==> src/rtl/serial_subtractor_pkg.sv <==
// Shared constants for the bit-serial arithmetic blocks: FSM state encoding
// and the default operand width reused by the adder/subtractor top-levels.
package serial_subtractor_pkg;

  localparam int DEFAULT_WIDTH = 16;

  typedef enum logic [1:0] {
    IDLE = 2'd0,
    RUN  = 2'd1,
    DONE = 2'd2
  } state_t;

  // Width of a bit counter that can reach width-1 without wrapping.
  function automatic int count_width(input int width);
    return $clog2(width) + 1;
  endfunction

endpackage

==> src/rtl/serial_subtractor_half_subtractor.sv <==
// Single-bit half subtractor: diff = a - b, borrow set when a < b.
// Two of these plus an OR form one full-subtract bit slice.
module half_subtractor (
  input  logic a,
  input  logic b,
  output logic diff,
  output logic borrow
);

  assign diff   = a ^ b;
  assign borrow = ~a & b;

endmodule

==> src/rtl/serial_subtractor.sv <==
// Bit-serial a - b, LSB first, one bit per clock, with a start/done handshake.
// Produces the modular difference, the unsigned borrow and signed overflow.
module serial_subtractor
  import serial_subtractor_pkg::*;
#(
  parameter int WIDTH = DEFAULT_WIDTH
) (
  input  logic             clk,
  input  logic             rst_n,
  input  logic             start,
  input  logic [WIDTH-1:0] a,
  input  logic [WIDTH-1:0] b,
  output logic             busy,
  output logic             done,
  output logic [WIDTH-1:0] diff,
  output logic             borrow_out,
  output logic             overflow
);

  localparam int CNT_W = count_width(WIDTH);
  localparam logic [CNT_W-1:0] LAST_BIT = CNT_W'(WIDTH - 1);

  state_t state, next_state;

  logic [WIDTH-1:0] a_sr;
  logic [WIDTH-1:0] b_sr;
  logic [WIDTH-2:0] result_sr;
  logic [CNT_W-1:0] bit_cnt;
  logic             borrow_q;
  logic             a_msb;
  logic             b_msb;

  logic             hs0_diff;
  logic             hs0_borrow;
  logic             bit_diff;
  logic             hs1_borrow;
  logic             bit_borrow;
  logic             last_bit;
  logic [WIDTH-1:0] result_next;

  // First cell subtracts the operand bits, second subtracts the incoming borrow.
  half_subtractor u_hs0 (
    .a      (a_sr[0]),
    .b      (b_sr[0]),
    .diff   (hs0_diff),
    .borrow (hs0_borrow)
  );

  half_subtractor u_hs1 (
    .a      (hs0_diff),
    .b      (borrow_q),
    .diff   (bit_diff),
    .borrow (hs1_borrow)
  );

  assign bit_borrow  = hs0_borrow | hs1_borrow;
  assign last_bit    = (bit_cnt == LAST_BIT);
  assign result_next = {bit_diff, result_sr};

  always_ff @(posedge clk) begin
    if (!rst_n) begin
      state <= IDLE;
    end else begin
      state <= next_state;
    end
  end

  always_comb begin
    next_state = state;
    busy       = 1'b0;
    done       = 1'b0;
    case (state)
      IDLE: begin
        if (start) begin
          next_state = RUN;
        end
      end
      RUN: begin
        busy = 1'b1;
        if (last_bit) begin
          next_state = DONE;
        end
      end
      DONE: begin
        done       = 1'b1;
        next_state = IDLE;
      end
      default: begin
        next_state = IDLE;
      end
    endcase
  end

  // Results only move on the final bit edge, so they persist across later starts.
  always_ff @(posedge clk) begin
    if (!rst_n) begin
      a_sr       <= '0;
      b_sr       <= '0;
      result_sr  <= '0;
      bit_cnt    <= '0;
      borrow_q   <= 1'b0;
      a_msb      <= 1'b0;
      b_msb      <= 1'b0;
      diff       <= '0;
      borrow_out <= 1'b0;
      overflow   <= 1'b0;
    end else begin
      case (state)
        IDLE: begin
          if (start) begin
            a_sr     <= a;
            b_sr     <= b;
            a_msb    <= a[WIDTH-1];
            b_msb    <= b[WIDTH-1];
            borrow_q <= 1'b0;
            bit_cnt  <= '0;
          end
        end
        RUN: begin
          a_sr      <= a_sr >> 1;
          b_sr      <= b_sr >> 1;
          result_sr <= result_next[WIDTH-1:1];
          borrow_q  <= bit_borrow;
          bit_cnt   <= bit_cnt + CNT_W'(1);
          if (last_bit) begin
            diff       <= result_next;
            borrow_out <= bit_borrow;
            overflow   <= (a_msb != b_msb) && (result_next[WIDTH-1] != a_msb);
          end
        end
        default: begin
        end
      endcase
    end
  end

endmodule

==> config.mk <==
export PLATFORM = asap7
export DESIGN_NAME = serial_subtractor
export DESIGN_NICKNAME = d
export VERILOG_FILES = /design/src/rtl/serial_subtractor_pkg.sv /design/src/rtl/serial_subtractor_half_subtractor.sv /design/src/rtl/serial_subtractor.sv
export SDC_FILE = /design/constraint.sdc
export NUM_CORES = 1
export LEC_CHECK = 0
export ABC_CLOCK_PERIOD_IN_PS = 300
export BUFFER_PORTS_ARGS = -buffer_cell BUFx4_ASAP7_75t_R
export CAP_MARGIN = 20
export CORE_UTILIZATION = 25
export CORNER = TC
export CTS_BUF_LIST = BUFx8_ASAP7_75t_R
export CTS_CLUSTER_DIAMETER = 20
export CTS_CLUSTER_SIZE = 24
export DETAILED_ROUTE_END_ITERATION = 7
export GPL_TIMING_DRIVEN = 0
export HOLD_SLACK_MARGIN = 3.0
export PLACE_DENSITY = 0.5
export RECOVER_POWER = 100
export SETUP_SLACK_MARGIN = 5.0
export SKIP_LAST_GASP = 1
export SLEW_MARGIN = 20
export SYNTH_ARGS = -nofsm -noshare
export SYNTH_HDL_FRONTEND = slang
export SYNTH_SLANG_ARGS = --single-unit
==> constraint.sdc <==
# times in ps, capacitances in fF
create_clock -name clk -period 300 [get_ports clk]
set_clock_uncertainty 20 [all_clocks]
set_input_delay 45 -clock clk [delete_from_list [all_inputs] [get_ports clk]]
set_output_delay 45 -clock clk [all_outputs]
set_load 1 [all_outputs]
After elaboration in Yosys (flattened, before gate mapping)

Cells that the tools add are included.

Flip-flop bits (word level): 75
Input port bits: 35
Output and inout port bits: 20
Word-level logic and storage cells: 46

$add $sub $neg: 1
Equality and inequality tests: 7
Mux-type cells: 13
Bitwise logic cells: 7
Reductions and logical operators: 7

Operators by type and width:

| kind                                          | count |
|---|---|
| one-hot mux 16 bit (2 select lines)           | 2 |
| 2-to-1 mux 16 bit                             | 2 |
| one-hot mux 5 bit (2 select lines)            | 1 |
| AND reduction 2 bit                           | 4 |
| adder 5 x 1 -> 5 bit, second input constant   | 1 |
| == test 5 x 4 -> 1 bit, second input constant | 1 |
| 2-to-1 mux 5 bit                              | 1 |
| 2-to-1 mux 2 bit                              | 2 |
| inequality test 2 bit, second input constant  | 2 |
| one-hot mux 2 bit (2 select lines)            | 1 |
| 2-to-1 mux 1 bit                              | 3 |
| bitwise AND 1 bit                             | 2 |
| == test 2 x 1 -> 1 bit, second input constant | 1 |
| == test 2 bit, second input constant          | 1 |
| logical NOT 2 bit                             | 1 |
| inequality test 1 bit                         | 2 |
| inverter 1 bit                                | 2 |
| one-hot mux 1 bit (2 select lines)            | 1 |
| nonzero test 2 bit                            | 1 |
| bitwise XOR 1 bit                             | 2 |
| logical AND 1 bit                             | 1 |
| OR 1 bit                                      | 1 |

Longest topological paths before layout

Gate-level depths: netlist of the first run.

Depth in word-level cells: 5
Gate-level depth with buffers: 7
Gate-level depth less buffers: 6

By module

Synthesis of the first run repeated with hierarchy kept, for this count alone.

Cells, all modules: 391
Area, all modules: 50.797 µm²

Modules (own cells, without submodules):

| module            | times used | cells an instance | area each (µm²) | seq. area each (µm²) |
|---|---|---|---|---|
| serial_subtractor | 1          | 385               | 50.184          | 21.870 |
| half_subtractor   | 2          | 3                 | 0.306           | 0.000 |

Worst setup path after synthesis of the first run

Ideal clock, no wire load.

Kind: flip-flop to flip-flop
From: register bit_cnt[1]
To: register diff[4]
Library setup time: 20.1 ps
Data arrival time: 234.8 ps
Required time: 259.9 ps
Path slack: 25.0 ps
Cell stages (with the launch flop): 7
Path buffers: 2
Period minus slack after synthesis: 275.0 ps
Path through: DFFHQNx1 > OR4x1 > OR4x1 > BUFx6f > BUFx6f > NAND2x1 > OA211x2

Cells in the longest elaborated chain, start to end: 2

Ends and longest elaborated chain:

| item                                 | RTL line                 | text |
|---|---|---|
| start, declared                      | serial_subtractor.sv:28  | `logic [CNT_W-1:0] bit_cnt;` |
| start signal, assigned               | serial_subtractor.sv:124 | `bit_cnt <= bit_cnt + CNT_W'(1);` |
| == test 5 x 4 -> 1 bit               | serial_subtractor.sv:57  | `assign last_bit = (bit_cnt == LAST_BIT);` |
| AND reduction 2 bit (no source line) | n/a                      |  |
| end signal, assigned                 | serial_subtractor.sv:126 | `diff <= result_next;` |
| end, declared                        | serial_subtractor.sv:15  | `output logic [WIDTH-1:0] diff,` |

Every way passes these cells.
A chain may end at the register's enable or synchronous reset.

Worst setup path in the final report of the first run

From: register bit_cnt[1]
To: register diff[9]

The elaborated chain is that of the path after synthesis.

==> results of run 1 <==
[final cells by class]
class	count	area, sq um	area share
plain buffers	34	2.64	0.0432
repair buffers	55	5.55	0.0909
clock inverters	6	0.700	0.0115
multi-input cells	227	22.2	0.363
well taps	104	3.03	0.0496
inverters	81	3.57	0.0585
clock buffers	9	1.57	0.0258
flip-flops and latches	75	21.9	0.358
[registers in the layout (all words and copies together), names as in the netlist, 2 cells and up]
register   cells
a_sr          16
b_sr          16
diff          16
result_sr     15
bit_cnt        5
state          2
[repair_timing]
action | in CTS | in global routing
endpoints found under the hold margin | 0 | 0
pin swaps | 1 | 1
gates resized for setup | 2 | 1
setup buffers | 1 | 1
cloned | 0 | 0
endpoints found under the setup margin | 1 | 2
[placed cells by master (no fill, tap or decap)]
cell / instances
AND2x2: 8
AND3x1: 36
AND4x1: 2
AO21x1: 51
AO32x1: 3
BUFx2: 33
BUFx3: 1
BUFx4: 53
BUFx6f: 2
BUFx8: 9
CKINVDCx5p33: 1
DFFHQNx1: 75
FAx1: 1
INVx1: 79
INVx2: 3
INVx3: 2
INVx4: 2
NAND2x1: 47
NAND2x2: 1
NAND3x1: 1
NOR2x1: 2
OA211x2: 64
OA21x2: 3
OR3x1: 6
OR4x1: 2
[logic make-up (layout without fill, tap and decap cells)]
kind of cell | after synthesis | in the layout | share of synthesized area
adders and majority gates | 1 | 1 | 0.00407
and+or+nand+nor | 105 | 105 | 0.186
AOI/OAI and AO/OA | 121 | 121 | 0.251
DFF | 75 | 75 | 0.436
buffers and inverters | 115 | 185 | 0.124
[critical path, stage by stage (launching register included)]
cell and delay [ps]:
DFFHQNx1 62, OR4x1 50, OR4x1 47, BUFx6f 27, BUFx6f 26, NAND2x1 13
OA211x2 27
[stage by stage]
stage / util / worst slack, ps / total power [mW] / hold WS [ps] / cells
2_1_floorplan: - / 25.0 / 0.412 / 50.7 / 417
3_3_place_gp: 0.296 / 10.6 / 0.434 / 53.5 / 574
3_5_place_dp: 0.296 / 11.6 / 0.435 / 54.0 / 574
4_1_cts: 0.309 / 11.0 / 0.658 / 7.24 / 590
5_1_grt: 0.309 / 5.54 / 0.674 / 6.39 / 591
6_report: 0.309 / 12.2 / 0.655 / 9.18 / 591
[worst max path at each step]
stage / slack [ps] / cells past startpoint / end / startpoint
5_1_grt: 6 / 5 / a_sr[1]$_SDFFE_PN0P_ / state[1]$_SDFFE_PN0P_
4_1_cts: 11 / 5 / busy / state[0]$_SDFFE_PN0P_
3_3_place_gp: 11 / 6 / overflow$_SDFFE_PN0P_ / b_sr[0]$_SDFFE_PN0P_
2_1_floorplan: 25 / 6 / diff[4]$_SDFFE_PN0P_ / bit_cnt[1]$_SDFFE_PN0P_
3_5_place_dp: 12 / 6 / overflow$_SDFFE_PN0P_ / b_sr[0]$_SDFFE_PN0P_
6_report: 12 / 6 / diff[9]$_SDFFE_PN0P_ / bit_cnt[1]$_SDFFE_PN0P_
[per-layer routing]
metal / vias to the layer above / track usage / part of all wire
M1: 1510 / - / -
M2: 1933 / 0.116 / 0.43
M3: 140 / 0.0972 / 0.46
M4: 42 / 0.0182 / 0.063
M5: 0 / 0.0233 / 0.047
M6: 0 / 0 / 0
M7: - / 0 / 0
[synthesized netlist by cell type, drive strengths merged]
cell type	count	area [sq um]
INV	81	3.56
DFFHQN	75	21.9
OA211	64	7.46
AO21	51	4.46
NAND2	48	4.20
AND3	36	3.15
BUF	34	2.65
AND2	8	0.700
OR3	6	0.525
AO32	3	0.350
OA21	3	0.306
AND4	2	0.204
NOR2	2	0.175
OR4	2	0.204
FA	1	0.204
NAND3	1	0.160
[report_power, final]
part	internal [mW]	total, mW	leakage (nW)	switching, mW
clock	0.111	0.228	2.70	0.117
combinational	0.0544	0.100	36.6	0.0458
sequential	0.317	0.326	16.8	0.00927
==> flow_metrics.tcl, run 1 <==
set metrics [dict create \
    outcome "finished clean" \
    placedInstanceArea_sq_um 58.6 \
    clock-root-buffer "BUFx8" \
    h-tree-depth 3 \
    start_util 0.254 \
    synth_cell_types 19 \
    synth_area_sq_um 50.2 \
    drt_iter0_drc 106 \
    r2r-end "diff[9]$_SDFFE_PN0P_" \
    wl_um 1080 \
    grt_max_degree 14 \
    start_kind "flip-flop" \
    areaGrowthSynthToFinish_pct 21.8 \
    endpoint_kind "flip-flop" \
    holdPathEnd "bit_cnt[3]$_SDFFE_PN0P_" \
    vias 3625 \
    nNetsFinal 519 \
    finalMaxSlewViolations 0 \
    clock-sinks 75 \
    final_area_sq_um 61.1 \
    synth_cells 417 \
    r2r_cells 6 \
    rrSetupSlack_ps 12 \
    dp_hpwl_um 783 \
    path_class "flip-flop to flip-flop" \
    yosysSeqAreaShare 0.436 \
    antennaDiodeCount 0 \
    grt_pass1_vias 3537 \
    postSynthAreaPerCell_sq_um 0.120 \
    cts_hold_buf 0 \
    reg2reg_from "bit_cnt[1]$_SDFFE_PN0P_" \
    finalCriticalPeriod_ps 288 \
    rows 52 \
    maxCapViolations 0 \
    coreArea_sq_um 198 \
    crit_arrival_ps 310 \
    clkTransAtPathRegs_ps 17 \
    clk_path_buf_depth 2 \
    drt-vias-per-instance 6.13 \
    post-route-drc-count 0 \
    postRouteAntennaNets 0 \
    fin_crit_sh 0.959 \
    grt_pass1_wl_um 1720 \
    fillers 941 \
    tightest_slew_ps 60.3 \
    io_buffers 53 \
    grt_usage 0.0519 \
    grt_overflow 0 \
    yosys_warnings 1 \
    drive_gt1_frac 0.374 \
    setup-tns-final_ps 0 \
    clk_latency_ps 54 \
    max_freq_mhz 3470 \
    dieWidth_um 16.2 \
    hp-start "rst_n" \
    hp-class "primary input to flip-flop" \
    required_ps 322 \
    setup_viol 0 \
    power_density_nw_per_um2 10700 \
    worstHoldPathCells 2 \
    cts_tree "built" \
    io_pins 55 \
    slew_headroom 0.812 \
    synth-seq-cells 75 \
    p_leak_nw 56.1 \
    cp_max_fo 10 \
    fp.dieH_um 16.2 \
    m2_length_um 466 \
    syn_nets 453 \
    peakVddDrop_mv 2.49 \
    hold_viol_final 0 \
    gp_congestion 0.534 \
    rsz0062_at_grt "false" \
    wl_m4_um 68 \
    numCtsBuffers 9 \
    post_drt_wl_per_cell_um 1.83 \
    firstDrtPassIters 4 \
    die_area_sq_um 261 \
    wl_m3_um 497 \
]
Power figures use the tool's default switching activity.
==> run 2, diff against run 1 <==
--- a/config.mk
+++ b/config.mk
@@ -8,6 +8,7 @@
 export ABC_CLOCK_PERIOD_IN_PS = 300
 export BUFFER_PORTS_ARGS = -buffer_cell BUFx4_ASAP7_75t_R
 export CAP_MARGIN = 20
+export CORE_MARGIN = 0.5
 export CORE_UTILIZATION = 25
 export CORNER = TC
 export CTS_BUF_LIST = BUFx8_ASAP7_75t_R
==> run 2 against run 1 <==
  * Via count is 0.39% higher
  * Final area fell by 0.38%
  * Flip-flop and latch count unchanged
  * Non-clock buffer count shrank 1
  * Routed wire length down 3.4%
  * Setup slack lost 0.34 ps
  * Global-route usage grew 0.62 points
  * Highest routed layer unchanged
  * First-iteration DRC count is 10% lower
  * Critical path type unchanged
  * Largest cell class unchanged
  * Critical path depth stayed put
  * Combinational power about the same
==> flow_metrics.tcl, run 2 (same netlist as run 1, synthesis figures left out) <==
set metrics [dict create \
    coreArea_sq_um 198 \
    start_kind "flip-flop" \
    drt_iter0_drc 95 \
    die_area_sq_um 230 \
    rsz0062_at_grt "false" \
    io_pins 55 \
    h-tree-depth 3 \
    postRouteAntennaNets 0 \
    maxCapViolations 0 \
    setup_viol 0 \
    outcome "finished clean" \
    wl_um 1050 \
    clkTransAtPathRegs_ps 17 \
    clk_path_buf_depth 2 \
    grt_max_degree 14 \
    dieWidth_um 15.2 \
    power_density_nw_per_um2 10700 \
    grt_pass1_wl_um 1670 \
    nNetsFinal 518 \
    required_ps 322 \
    finalCriticalPeriod_ps 288 \
    final_cell_mix "INVx1 (80), DFFHQNx1 (75), OA211x2 (64)" \
    antennaDiodeCount 0 \
    numCtsBuffers 9 \
    cts_hold_buf 0 \
    clock-root-buffer "BUFx8" \
    worstHoldPathCells 2 \
    setup-tns-final_ps 0 \
    r2r_cells 6 \
    clk_latency_ps 55 \
    post-route-drc-count 0 \
    hp-class "primary input to flip-flop" \
    final_common_cell "INVx1" \
    post_drt_wl_per_cell_um 1.77 \
    dp_hpwl_um 758 \
    crit_arrival_ps 310 \
    totalPowerFinal_uw 654 \
    drt-vias-per-instance 6.16 \
    io_buffers 53 \
    slew_headroom 0.732 \
    post-route-util 0.308 \
    path_class "flip-flop to flip-flop" \
    firstDrtPassIters 4 \
    fin_crit_sh 0.961 \
    grt_usage 0.0581 \
    areaGrowthSynthToFinish_pct 21.3 \
    grt_overflow 0 \
    cts_tree "built" \
    peakVddDrop_mv 2.13 \
    hold_viol_final 0 \
    p_leak_nw 56.1 \
    cp_max_fo 10 \
    gp_congestion 0.534 \
    fillers 943 \
    grt_pass1_vias 3424 \
    drive_gt1_frac 0.372 \
    vias 3639 \
    clock-sinks 75 \
    reg.largest.list "a_sr x16, b_sr x16, diff x16" \
    fp.dieH_um 15.2 \
    endpoint_kind "flip-flop" \
    tightest_slew_ps 85.7 \
    start_util 0.254 \
    rows 52 \
    finalMaxSlewViolations 0 \
    max_freq_mhz 3470 \
]
==> run 2: cell count changes in the layout (fill, tap and decap cells not counted) <==
cell,change
CKINVDCx5p33,-1
INVx2,+1
INVx6,+1
INVx1,+1
INVx4,-1
BUFx2,-1
INVx3,-1
INVx5,+1
==> run 2: where the power goes <==
group	internal [mW]	switching [mW]	total, mW
Combinational	0.0538	0.0454	0.0992
Clock	0.112	0.117	0.229
Sequential	0.317	0.00914	0.326
Total	0.482	0.172	0.654
==> run 2: repair_timing <==
action | in CTS | in global routing
gates resized for setup | 2 | 2
setup buffers | 1 | 0
pin swaps | 1 | 2
hold endpoints to repair | 0 | 0
gates cloned | 0 | 0
setup endpoints to repair | 1 | 5
==> run 2: worst paths after layout <==
kind                                         startpoint                      end  slack (ps)
worst max-delay path            bit_cnt[0]$_SDFFE_PN0P_    diff[10]$_SDFFE_PN0P_          12
worst min-delay path                              rst_n  bit_cnt[3]$_SDFFE_PN0P_           8
worst max register to register  bit_cnt[0]$_SDFFE_PN0P_    diff[10]$_SDFFE_PN0P_          12
worst min register to register  bit_cnt[4]$_SDFFE_PN0P_  bit_cnt[4]$_SDFFE_PN0P_          54
==> run 2: worst max-delay path, stage by stage, from the launching register on <==
cell,delay [ps]
DFFHQNx1,61
OR4x1,50
OR4x1,47
BUFx6f,27
BUFx6f,26
NAND2x1,12
OA211x2,27
==> run 2: cell type report <==
cell class                 count  area [sq um]  area share
sequential                    75          21.9       0.359
timing repair buffer          54          5.48      0.0901
clock buffer                   9          1.57      0.0259
inverter                      81          3.57      0.0587
tap                          104          3.03      0.0498
multi-input combinational    227          22.2       0.364
clock inverter                 7         0.539     0.00886
buffer                        34          2.64      0.0434
==> run 2: through the flow <==
stage / cell area [sq um] / std cells / setup WS (ps) / hold slack, ps
after CTS: 60.9 / 591 / 11.4 / 6.64
after global routing: 60.9 / 591 / 4.29 / 7.85
after detailed placement: 58.6 / 574 / 10.2 / 53.4
after global placement: 58.6 / 574 / 10.4 / 53.4
final: 60.9 / 591 / 11.8 / 7.77
after floorplan: 50.2 / 417 / 25.0 / 50.7
==> run 2: layer usage <==
| metal | up-vias | routed length (um) | track usage |
|---|---|---|---|
| M1 | 1509 | - | - |
| M2 | 1922 | 457 | 0.136 |
| M3 | 168 | 484 | 0.110 |
| M4 | 40 | 74 | 0.0218 |
| M5 | 0 | 30 | 0.0163 |
| M6 | 0 | 0 | 0 |
| M7 | - | 0 | 0 |
==> run 3, diff against run 2 <==
--- a/config.mk
+++ b/config.mk
@@ -19,7 +19,8 @@
 export HOLD_SLACK_MARGIN = 3.0
 export PLACE_DENSITY = 0.5
 export RECOVER_POWER = 100
-export SETUP_SLACK_MARGIN = 5.0
+export REMOVE_ABC_BUFFERS = 1
+export SETUP_SLACK_MARGIN = 15.0
 export SKIP_LAST_GASP = 1
 export SLEW_MARGIN = 20
 export SYNTH_ARGS = -nofsm -noshare
==> run 3 against run 2 <==
  * Count of clock-buffer cells in the layout is 1 higher
  * Register-to-register slack better by 3 ps
  * Worst hold slack better by 9.9 ps
  * Final area is 2.8% higher
  * Flip-flop and latch count stayed put
  * Sequential power hardly changed
  * Setup slack better by 2.8 ps
  * Die area stayed put
  * Largest power group unchanged
==> flow_metrics.tcl, run 3 (same netlist as run 1, synthesis figures left out) <==
set metrics [dict create \
    h-tree-depth 3 \
    coreArea_sq_um 198 \
    setup_viol 0 \
    fin_ws_ps 14.7 \
    grt_usage 0.0559 \
    dp_hpwl_um 601 \
    reg.largest.list "a_sr x16, b_sr x16, diff x16" \
    final_common_cell "INVx1" \
    finalCriticalPeriod_ps 285 \
    rrSetupSlack_ps 15 \
    fin_crit_sh 0.951 \
    r2r-end "diff[8]$_SDFFE_PN0P_" \
    clock-sinks 75 \
    io_buffers 54 \
    tightest_slew_ps 127 \
    power_density_nw_per_um2 10700 \
    areaGrowthSynthToFinish_pct 24.7 \
    cp_max_fo 7 \
    slew_headroom 0.602 \
    multi_input_area_sq_um 22.3 \
    timing.hold.ws_ps 17.7 \
    reg2reg_from "bit_cnt[0]$_SDFFE_PN0P_" \
    max_freq_mhz 3500 \
    p_seq_frac 0.485 \
    dieWidth_um 15.2 \
    cpPeakStageDelay_ps 62 \
    rsz0062_at_grt "true" \
    clk_latency_ps 54 \
    finalMaxSlewViolations 0 \
    dpl.cell_count 551 \
    die_area_sq_um 230 \
    switching_share 0.259 \
    fp.dieH_um 15.2 \
    hp-class "primary input to flip-flop" \
    clock-root-buffer "BUFx8" \
    grt_pass1_vias 3460 \
    wl_m4_um 77 \
    start_kind "flip-flop" \
    dp_slack_ps -87.4 \
    numCtsBuffers 9 \
    postRouteAntennaNets 0 \
    final_cell_mix "INVx1 (79), DFFHQNx1 (73), OA211x2 (64)" \
    internal_power_uw 498 \
    wl_m3_um 494 \
    required_ps 322 \
    firstDrtPassIters 4 \
    nNetsFinal 519 \
    m2_length_um 430 \
    crit_path_start "bit_cnt[0]$_SDFFE_PN0P_" \
    p_leak_nw 60.7 \
    hold_viol_final 0 \
    path_class "flip-flop to flip-flop" \
    cts_hold_buf 0 \
    io_pins 55 \
    outcome "finished clean" \
    crit_arrival_ps 308 \
    cts_tree "built" \
    clkTransAtPathRegs_ps 17 \
    fillers 947 \
    maxCapViolations 0 \
    gp_congestion 0.510 \
    vias 3677 \
    critical_path.slowest_cell "DFFHQNx1" \
    rows 52 \
    placedInstanceArea_sq_um 58.1 \
    grt_max_degree 76 \
    peakVddDrop_mv 3.04 \
    drive_gt1_frac 0.379 \
    crit_path_end "diff[8]$_SDFFE_PN0P_" \
    layout.area.seq_sq_um 21.9 \
    clock_power_share 0.359 \
    clk_path_buf_depth 2 \
    instances_no_fill 592 \
    grt_overflow 0 \
    p_comb_frac 0.156 \
    grt_pass1_wl_um 1620 \
    final_area_sq_um 62.6 \
    endpoint_kind "flip-flop" \
    antennaDiodeCount 0 \
    crit_chain "OR4x1, OR4x2, BUFx6f, BUFx2, NAND2x1, OA211x2" \
    wl_um 1030 \
    post_drt_wl_per_cell_um 1.74 \
    drt_iter0_drc 132 \
    p_switching_uw 174 \
    r2r_cells 6 \
    drt-vias-per-instance 6.21 \
    post-route-drc-count 0 \
    start_util 0.254 \
]
[run 3: layer usage]
metal / GRT usage / up-vias / share of wire
M1: - / 1513 / -
M6: 0 / 0 / 0
M5: 0.0145 / 0 / 0.025
M7: 0 / - / 0
M4: 0.0271 / 31 / 0.075
M2: 0.119 / 1981 / 0.42
M3: 0.112 / 152 / 0.48
[run 3: how the worst min path moves through the flow]
stage / from / end / slack, ps / depth (start not counted)
floorplan: rst_n / state[0]$_SDFFE_PN0P_ / 27 / 1
global placement: bit_cnt[3]$_SDFFE_PN0P_ / bit_cnt[3]$_SDFFE_PN0P_ / 53 / 2
detailed placement: bit_cnt[3]$_SDFFE_PN0P_ / bit_cnt[3]$_SDFFE_PN0P_ / 53 / 2
CTS: start / state[0]$_SDFFE_PN0P_ / 16 / 3
global route: start / state[0]$_SDFFE_PN0P_ / 15 / 3
finish: start / state[0]$_SDFFE_PN0P_ / 18 / 3
[run 3: power by group through the flow]
stage               logic (mW)  registers [mW]  clock network, mW
floorplan               0.0711           0.335                  0
global placement        0.0957           0.336                  0
detailed placement      0.0977           0.336                  0
CTS                      0.104           0.326              0.245
global route             0.110           0.327              0.254
finish                   0.105           0.326              0.241
[run 3: layout make-up]
type                    instances  area share
repair buffers                 87       0.150
flip-flops and latches         75       0.350
multi-input cells             228       0.356
well taps                     104      0.0485
clock inverters                 6     0.00792
inverters                      81      0.0589
repair inverters                1     0.00140
clock buffers                  10      0.0280
[run 3: critical path: cells and delay by family (launching register included)]
kind / cells / cell delay (ps)
AO/OA/AOI/OAI: 1 / 27
buffers and inverters: 2 / 52
AND/OR/NAND/NOR: 3 / 109
flip-flops: 1 / 62
[run 3: repair_timing]
action,in CTS,in global routing
hold endpoints to repair,0,0
setup endpoints to repair,74,12
pin swaps,4,2
cloned,2,1
resized for setup,9,7
setup buffers,15,9
[run 3: metrics by stage]
step,setup TNS (ps),total power [mW],utilization
finish,0,0.672,0.316
CTS,-10.1,0.676,0.314
global placement,-22916,0.432,0.283
global route,0,0.691,0.316
floorplan,-14726,0.407,-
detailed placement,-3570,0.434,0.293
